<file path="src/rtl/data_mem.sv">
// -----------------------------------------------------------------------------
// data_mem
//
// Simple dual-port synchronous data memory for the frame-buffer datapath.
// One write port and one registered read port share a single clock. Depth is
// 2^ADDR_WIDTH words of DATA_WIDTH bits.
//
// Ports:
//   clk      in   1           sole clock, all state updates on rising edge
//   reset    in   1           synchronous reset, active-low
//   wr_en    in   1           write enable, active-low (0 = write)
//   rd_en    in   1           read enable, active-low (0 = read)
//   wr_addr  in   ADDR_WIDTH  write address
//   rd_addr  in   ADDR_WIDTH  read address
//   wr_data  in   DATA_WIDTH  write data
//   rd_data  out  DATA_WIDTH  registered read data (1-cycle latency)
//
// Behaviour summary:
//   - Reset clears rd_data only. Stored words survive reset and are undefined
//     after power-up.
//   - A write or read sampled in a reset cycle is discarded.
//   - Same-address read and write in one cycle is read-first: the read returns
//     the old word, and the new word is visible from the next read onward.
// -----------------------------------------------------------------------------
module data_mem #(
    parameter int DATA_WIDTH = 8,
    parameter int ADDR_WIDTH = 3
) (
    input  logic                  clk,
    input  logic                  reset,
    input  logic                  wr_en,
    input  logic                  rd_en,
    input  logic [ADDR_WIDTH-1:0] wr_addr,
    input  logic [ADDR_WIDTH-1:0] rd_addr,
    input  logic [DATA_WIDTH-1:0] wr_data,
    output logic [DATA_WIDTH-1:0] rd_data
);

    localparam int DEPTH = 1 << ADDR_WIDTH;

    // Storage array. It has no reset so that it maps onto block RAM.
    logic [DATA_WIDTH-1:0] mem_reg [DEPTH];
    logic [DATA_WIDTH-1:0] rd_data_reg;

    // Enables are decoded once, with reset folded in, so that a reset cycle
    // suppresses both ports.
    logic wr_fire;
    logic rd_fire;

    assign wr_fire = reset & ~wr_en;
    assign rd_fire = reset & ~rd_en;

    // Write port. The array has no reset, so a reset cycle only gates the
    // write and the stored contents are left as they are.
    always_ff @(posedge clk) begin
        if (wr_fire) begin
            mem_reg[wr_addr] <= wr_data;
        end
    end

    // Read port. The array is sampled with a non-blocking read in the same
    // edge as the write. This gives read-first behaviour on address collision
    // without any bypass logic.
    always_ff @(posedge clk) begin
        if (!reset) begin
            rd_data_reg <= '0;
        end else if (rd_fire) begin
            rd_data_reg <= mem_reg[rd_addr];
        end
    end

    assign rd_data = rd_data_reg;

endmodule

</file>
<file path="config.mk">
export PLATFORM = asap7
export DESIGN_NAME = data_mem
export DESIGN_NICKNAME = d
export VERILOG_FILES = /design/src/rtl/data_mem.sv
export SDC_FILE = /design/constraint.sdc
export NUM_CORES = 1
export LEC_CHECK = 0
export ABC_AREA = 1
export BUFFER_PORTS_ARGS = -buffer_cell BUFx2_ASAP7_75t_R
export CORE_ASPECT_RATIO = 0.7
export CORE_UTILIZATION = 60
export CORNER = TC
export CTS_CLUSTER_DIAMETER = 25
export DETAILED_ROUTE_END_ITERATION = 7
export GPL_ROUTABILITY_DRIVEN = 0
export PLACE_DENSITY = 0.83
export SYNTH_ARGS = -nofsm -noshare
export SYNTH_HDL_FRONTEND = slang
export SYNTH_SLANG_ARGS = --single-unit
</file>
<file path="constraint.sdc">
# times in ps, capacitances in fF
create_clock -name clk -period 350 [get_ports clk]
set_input_delay 35 -clock clk [delete_from_list [all_inputs] [get_ports clk]]
set_output_delay 35 -clock clk [all_outputs]
set_load 3 [all_outputs]
</file>
* Word level (Yosys, flattened, before mapping)
Memory sizes are Yosys's and may differ from the RTL's. A register that Yosys moved wholly into a read port is not among the register bits.
Cells that the tools add are included.
** Operators by class
- Bitwise gates (word level) :: 4
- Mux-type cells :: 2
- Reductions and logical operators :: 1
** Operators with widths (number)
- 1-bit AND :: 2
- 1-bit 2-to-1 mux :: 2
- 1-bit inverter :: 2
- 1-bit zero test :: 1
** Word-level totals
- Bits in writable memories :: 64
- Register bits :: 0
- Input port bits :: 18
- Memories :: 1
- Output and inout bits :: 8
** Memories
- mem_reg :: depth 8, bits a word 8, read ports 1, clocked after memory_dff 1, wr ports 1, RTL line 42 : logic [DATA_WIDTH-1:0] mem_reg [DEPTH];

* Longest topological paths before layout
Gate-level depths: netlist of the first run.
- Depth in word-level cells :: 4
- Mapped depth :: 7

* Least setup slack after synthesis of the first run
OpenSTA, ideal clock, no wires.
- Path type :: input to register
- From :: input port wr_en
- To :: memory mem_reg[5][5]
- Data arrival time :: 164.8 ps
- Required time :: 332.5 ps
- Cell stages on the path :: 7
- Path slack :: 167.8 ps
- Library setup time :: 17.5 ps
- Path through :: INVx2 -> AND3x4 -> BUFx12f -> NAND2x2 -> BUFx12f -> NAND2x2 -> OA21x2
** Between the ends
- Word-level cells in the longest chain between the ends :: 4
** RTL lines
- start, declared :: RTL line 31 : input logic wr_en,
- 1-bit inverter :: RTL line 50 : assign wr_fire = reset & ~wr_en;
- 1-bit AND :: RTL line 50
- 1-bit 2-to-1 mux :: RTL line 56 : if (wr_fire) begin
- 1-bit 2-to-1 mux (not written as such) :: RTL line 57 : mem_reg[wr_addr] <= wr_data;
- end, declared :: RTL line 42
No other way between the ends.

==> metrics.txt, run 1 <==
H-tree depth 3; power density cells 12900 nW/µm²; Hold WS 5.00 ps; Reg power frac 50.8%; TritonCTS buffer count 9; critical path class input port to flip-flop; ant diodes 0; vias per cell 7.06; Final Setup Violations 0; syn nets 400; Clock Power Share 26.9%; switching share of power 27.6%; DP Area 52.7 µm²; Crit path required time 399 ps; max reg flops 64; Fill cells 427; post-route ant nets 0; Worst Hold Class input port to flip-flop; clock buffer depth 2; Slew HR 51.4%; worst flop-to-flop path startpoint mem_reg[5][6]; Syn Inst Count 382; worst slack at placement 76.5 ps; Total Nets Final 419; CTS resizes 0; fin crit period 212 ps; period utilization 60.5%; die width 13.1 µm; Syn-to-layout area delta 6.22%; arrival time at the worst endpoint 261 ps; commonest non-fill, non-tap cell in the layout NAND2x1; setup ws final 138 ps; Final Max Slew Viols 0; area occupied by multi-input gates 26.9 µm²; setup slack, reg-to-reg 195 ps; Hold Path Origin wr_data[6]; pin count of the biggest net entering global routing 26; Detail Placement HPWL 608 µm; Initial DRC Count 29; Clock Skew 3.79 ps; Total GRT Usage 9.19%; final hold viol count 0; DR vias 3260; Synth Area per Inst 0.135 µm²; Clock Latency Late Sink 63 ps; hold path depth 2; TritonCTS clock tree built; register area 21.0 µm²; Switch Pwr 196 µW; initial core utilization 61.9%; post-cts hold buffer count 0; Leak Pwr 42.5 nW; Syn Std Cell Area 51.5 µm²; area of the core 83.3 µm²; setup TNS 0 ps; Worst-path clk slew 22 ps; worst slew pin tran 156 ps; grt ovf 0; unrepaired setup endpoints after global routing false; P_int 513 µW; Wirelength per Cell 1.96 µm; #FFs+latches synth 72; die area 128 µm²; VDD IR-drop max 6.30 mV; f_max 4720 MHz; total wire length 905 µm; highest-count cells in the layout ignoring fill and taps 90 x NAND2x1, 72 x DFFHQNx1, 60 x OA21x2; status finished clean; sequential share of the synthesized area 40.7%; share of layout cells above drive strength 1 30.0%; 1st-pass router iterations 2; Warnings, synthesis 1; Setup crit start kind input port; Synth cell types 20; DRC Markers 0; critical path capture point type flip-flop; num ports 26; clk sinks 72; input/output buffers 25; RR Endpoint rd_data[6]; Post-CTS Setup Inserts 0; Combinational Power Share 22.3%; highest net fanout along the worst path 25; Die H 9.75 µm; first-pass GRT wire length 1450 µm; vias in the first global route 2961; cell chosen for the clock root BUFx4; cells on worst reg2reg path 5; Std-Cell Rows 28; Min-Delay Endpoint mem_reg[5][6]; design area 54.7 µm²; Max Cap Viol 0
[cells in the mapped netlist (all sizes together)]
library cell	count	share of area (%)
NAND2	100	18
DFFHQN	72	41
OA21	60	12
AOI21	44	10
INV	23	2.1
BUF	19	4.9
NOR2	18	3.1
OAI21	18	4.1
AO21	16	2.7
AND3	9	2.0
AND2	2	0.34
OR2	1	0.17
[worst max-delay path, stage by stage]
cell	delay [ps]
BUFx2	46
INVx2	79
NOR2x1	27
OAI21x1	15
NAND2x1	21
NAND2x1	12
AOI21x1	12
[logic make-up after synthesis]
group                  after synthesis  synth area share, %
AOI/OAI and AO/OA                  138                 28.6
buffers and inverters               42                 6.99
DFF                                 72                 40.7
and+or+nand+nor                    130                 23.6
[metal layers]
metal	GRT usage, %	routed length (µm)	vias up
M6	0	0	0
M1	-	-	1292
M3	16.5	416	175
M4	4.38	95	24
M5	2.51	22	0
M2	21.9	370	1769
M7	0	0	-
[power by group through the flow]
stage | clock [mW] | combinational (mW) | sequential (mW)
after floorplan | 0 | 0.143 | 0.365
after global placement | 0 | 0.155 | 0.369
after detailed placement | 0 | 0.158 | 0.369
after CTS | 0.192 | 0.158 | 0.360
after global routing | 0.200 | 0.166 | 0.362
final | 0.191 | 0.158 | 0.360
[per-stage QoR]
step	total power, mW	util, %	instances
finish	0.708	65.7	462
global route	0.728	65.7	462
CTS	0.710	65.7	462
detailed placement	0.526	63.3	446
global placement	0.524	63.3	446
floorplan	0.508	-	382
[worst max-delay path by stage]
stage | to | slack [ps] | start | depth (start not counted)
6_report | rd_data[4] | 138 | rd_addr[1] | 7
5_1_grt | rd_data[4] | 134 | rd_addr[1] | 7
4_1_cts | rd_data[4] | 145 | rd_addr[1] | 7
3_5_place_dp | rd_data[3] | 76 | rd_addr[1] | 7
3_3_place_gp | rd_data[3] | 80 | rd_addr[1] | 7
2_1_floorplan | mem_reg[5][5] | 168 | wr_en | 7
[layout make-up]
cell class,count,share of cell area [%]
well taps,56,2.98
flip-flops and latches,72,38.3
inverters,23,1.94
repair buffers,27,3.75
clock buffers,16,3.75
multi-input cells,268,49.2
No activity file was read; power rests on OpenSTA's default activity.
==> inputs of run 2 (changes only) <==
==> constraint.sdc (replaced) <==
# times in ps, capacitances in fF
create_clock -name clk -period 210 [get_ports clk]
set_input_delay 21 -clock clk [delete_from_list [all_inputs] [get_ports clk]]
set_output_delay 21 -clock clk [all_outputs]
set_load 3 [all_outputs]
==> metrics.txt, run 2 (synthesis gave the netlist of run 1 again) <==
Slew HR 71.7%; f_max 5630 MHz; initial core utilization 61.9%; input/output buffers 25; VDD IR-drop max 7.36 mV; unrepaired setup endpoints after global routing false; M2 usage 23.2%; DRC Markers 0; status finished clean; vias in the first global route 3041; Wirelength per Cell 1.94 µm; setup TNS 0 ps; critical path class flip-flop to output pin; die width 13.1 µm; commonest non-fill, non-tap cell in the layout NAND2x1; Setup crit start kind flip-flop; Syn-to-layout area delta 7.72%; clock buffer depth 2; Initial DRC Count 40; highest net fanout along the worst path 2; H-tree depth 3; pin count of the biggest net entering global routing 40; Std-Cell Rows 28; grt ovf 0; hold path depth 4; Detail Placement HPWL 625 µm; Leak Pwr 43.4 nW; GRT Max-Usage Layer M2; Post-CTS Setup Inserts 0; Fill cells 451; Total GRT Usage 9.60%; first-pass GRT wire length 1520 µm; num ports 26; placed insts 452; Worst-path clk slew 22 ps; vias per cell 6.95; TritonCTS clock tree built; CTS resizes 0; Final Setup Violations 0; post-route ant nets 0; Total Nets Final 434; final core occ 66.7%; period utilization 84.6%; Clock Latency Late Sink 63 ps; highest-count cells in the layout ignoring fill and taps 90 x NAND2x1, 72 x DFFHQNx1, 60 x OA21x2; Non-Filler Instances 475; cell chosen for the clock root BUFx4; DR vias 3300; TritonCTS buffer count 9; arrival time at the worst endpoint 157 ps; total wire length 923 µm; post-cts hold buffer count 9; share of layout cells above drive strength 1 32.2%; M3 Usage GRT 17.9%; Worst Hold Class input port to flip-flop; Die H 9.75 µm; cells on worst reg2reg path 5; ant diodes 0; 1st-pass router iterations 4; Pwr Total 1.11 mW; clk sinks 72; area of the core 83.3 µm²; max reg flops 64; Final Max Slew Viols 0; M4 Use GR 3.97%; Crit path required time 189 ps; power density cells 20100 nW/µm²; die area 128 µm²; Clock Skew 2.65 ps; worst slew pin tran 90.4 ps; critical path capture point type output pin; Max Cap Viol 0; fin crit period 178 ps; final hold viol count 0
==> run 2: changes by cell type in the layout (fill, tap and decap cells not counted), sizes merged <==
cell	delta
BUF	+13
==> run 2: path summary, 6_finish.rpt <==
path              slack (ps)         end          start
setup / recovery          32  rd_data[3]     rd_data[3]
hold / removal             8  rd_data[7]          rd_en
setup reg to reg          50  rd_data[0]  mem_reg[3][0]
hold reg to reg           66  rd_data[1]     rd_data[1]
==> run 2: per-stage QoR <==
stage / setup slack (ps) / hold WS (ps) / instance area [µm²]
5_1_grt: 25.0 / 5.42 / 55.5
6_report: 32.4 / 7.52 / 55.5
4_1_cts: 32.8 / 6.74 / 55.5
2_1_floorplan: 41.8 / 31.8 / 51.5
3_5_place_dp: 18.2 / 59.4 / 53.5
3_3_place_gp: 20.3 / 58.7 / 53.5
==> run 2: worst max-delay path, stage by stage, from the launching register on <==
cell      delay (ps)
DFFHQNx1          57
INVx1             13
BUFx2             24
==> run 2: cell type report <==
cell class	instances	area [µm²]	area share [%]
multi-input combinational	268	26.9	48.5
sequential	72	21.0	37.8
timing repair buffer	42	3.47	6.25
tap	56	1.63	2.94
clock buffer	14	1.41	2.55
inverter	23	1.06	1.92
==> run 2: where the power goes <==
part | switching, mW | internal, mW
clock network | 0.132 | 0.112
registers | 0.0661 | 0.533
logic | 0.124 | 0.147
==> run 2: per-layer routing <==
layer | routed length (µm) | share of wire (%) | vias to the layer above
M1 | - | - | 1320
M2 | 371 | 40 | 1774
M3 | 437 | 47 | 184
M4 | 96 | 10 | 22
M5 | 18 | 2.0 | 0
M6 | 0 | 0 | 0
M7 | 0 | 0 | -
==> inputs of run 3 (changes only) <==
==> constraint.sdc (replaced) <==
# times in ps, capacitances in fF
create_clock -name clk -period 169 [get_ports clk]
set_input_delay 16.9 -clock clk [delete_from_list [all_inputs] [get_ports clk]]
set_output_delay 16.9 -clock clk [all_outputs]
set_load 3 [all_outputs]
==> metrics.txt, run 3 (synthesis gave the netlist of run 1 again) <==
status finished, violations left; failing checks negative setup slack; DP Area 54.7 µm²; H-tree depth 3; TritonCTS clock tree built; top sig layer M5; Setup crit start kind flip-flop; Crit path required time 152 ps; pin count of the biggest net entering global routing 17; VDD IR-drop max 9.72 mV; cell chosen for the clock root BUFx4; ant diodes 0; Worst-path clk slew 23 ps; TritonCTS buffer count 9; Total Nets Final 450; clk sinks 72; Std-Cell Rows 28; Final Max Slew Viols 0; vias in the first global route 3184; final hold viol count 0; commonest non-fill, non-tap cell in the layout NAND2x1; share of layout cells above drive strength 1 34.9%; Leak Pwr 46.7 nW; Fill cells 443; total wire length 929 µm; setup ws final -2.15 ps; wl on M2 382 µm; placed insts 464; Total GRT Usage 9.50%; crit-path cells INVx1 > BUFx3; die area 128 µm²; worst slew pin tran 92.9 ps; critical path capture point type output pin; design area 57.6 µm²; wire length on M3 447 µm; Slew HR 71.0%; input/output buffers 25; critical path class flip-flop to output pin; die width 13.1 µm; vias per cell 6.77; DRC Markers 0; post-route ant nets 0; Initial DRC Count 14; Non-Filler Instances 492; num ports 26; highest-count cells in the layout ignoring fill and taps 90 x NAND2x1, 72 x DFFHQNx1, 60 x OA21x2; DR vias 3331; setup TNS -6.52 ps; initial core utilization 61.9%; power density cells 25300 nW/µm²; clock buffer depth 2; highest net fanout along the worst path 2; Hold WS 1.45 ps; Syn-to-layout area delta 11.9%; grt ovf 0; Wirelength per Cell 1.89 µm; fin crit period 171 ps; worst slack at placement -14.8 ps; Max Cap Viol 0; Critical Path Slowest Stage Cell DFFHQNx1; period utilization 101%; 1st-pass router iterations 3; Pwr Total 1.46 mW; Detail Placement HPWL 648 µm; Clock Latency Late Sink 63 ps; Clock Skew 3.73 ps; Worst Hold Class input port to flip-flop; unrepaired setup endpoints after global routing true; max reg flops 64; WL M4 78 µm; area of the core 83.3 µm²; first-pass GRT wire length 1520 µm; Die H 9.75 µm; f_max 5840 MHz; Final Setup Violations 4; final core occ 69.2%; arrival time at the worst endpoint 154 ps; slowest stage delay, CP 58 ps
-- run 3: cell count changes in the layout (fill, tap and decap cells not counted) --
cell | previous run | this run
BUFx6f | 3 | 9
BUFx4f | 3 | 1
BUFx3 | 4 | 23
BUFx2 | 36 | 27
BUFx10 | 1 | 3
INVx3 | 0 | 1
-- run 3: routing by layer --
| layer | vias up | track usage (%) |
|---|---|---|
| M7 | - | 0 |
| M6 | 0 | 0 |
| M5 | 0 | 2.61 |
| M4 | 26 | 3.39 |
| M3 | 133 | 18.3 |
| M2 | 1819 | 22.1 |
| M1 | 1353 | - |
-- run 3: worst max-delay path: cells and delay by family, from the launching register on --
kind                   cells  cell delay [ps]
buffers and inverters      2               34
DFF                        1               58
-- run 3: final timing paths --
kind | from | to | slack [ps] | cells after the start
hold / removal | rd_addr[2] | rd_data[2] | 1 | 5
setup / recovery | rd_data[3] | rd_data[3] | -2 | 2
hold reg to reg | mem_reg[1][7] | mem_reg[1][7] | 67 | 2
setup reg to reg | mem_reg[6][0] | rd_data[0] | 16 | 5
-- run 3: area by class of cell --
| type | instances | area, µm² | share of cell area, % |
|---|---|---|---|
| clock buffers | 14 | 1.72 | 2.98 |
| clock inverters | 1 | 0.0729 | 0.126 |
| inverters | 23 | 1.06 | 1.85 |
| multi-input cells | 268 | 26.9 | 46.7 |
| flip-flops and latches | 72 | 21.0 | 36.4 |
| well taps | 56 | 1.63 | 2.83 |
| repair buffers | 58 | 5.22 | 9.05 |
-- run 3: report_power, final --
group          internal [mW]  switching (mW)  leakage [nW]
Sequential             0.662          0.0801          16.3
Clock                  0.188           0.170          2.28
Combinational          0.197           0.159          28.1
Total                   1.05           0.409          46.7
-- run 3: timing repair --
action | in CTS | in global routing
setup endpoints to repair | 8 | 8
gates resized for setup | 8 | 0
hold endpoints to repair | 62 | 0
hold buffers | 9 | 0
setup buffers | 1 | 3
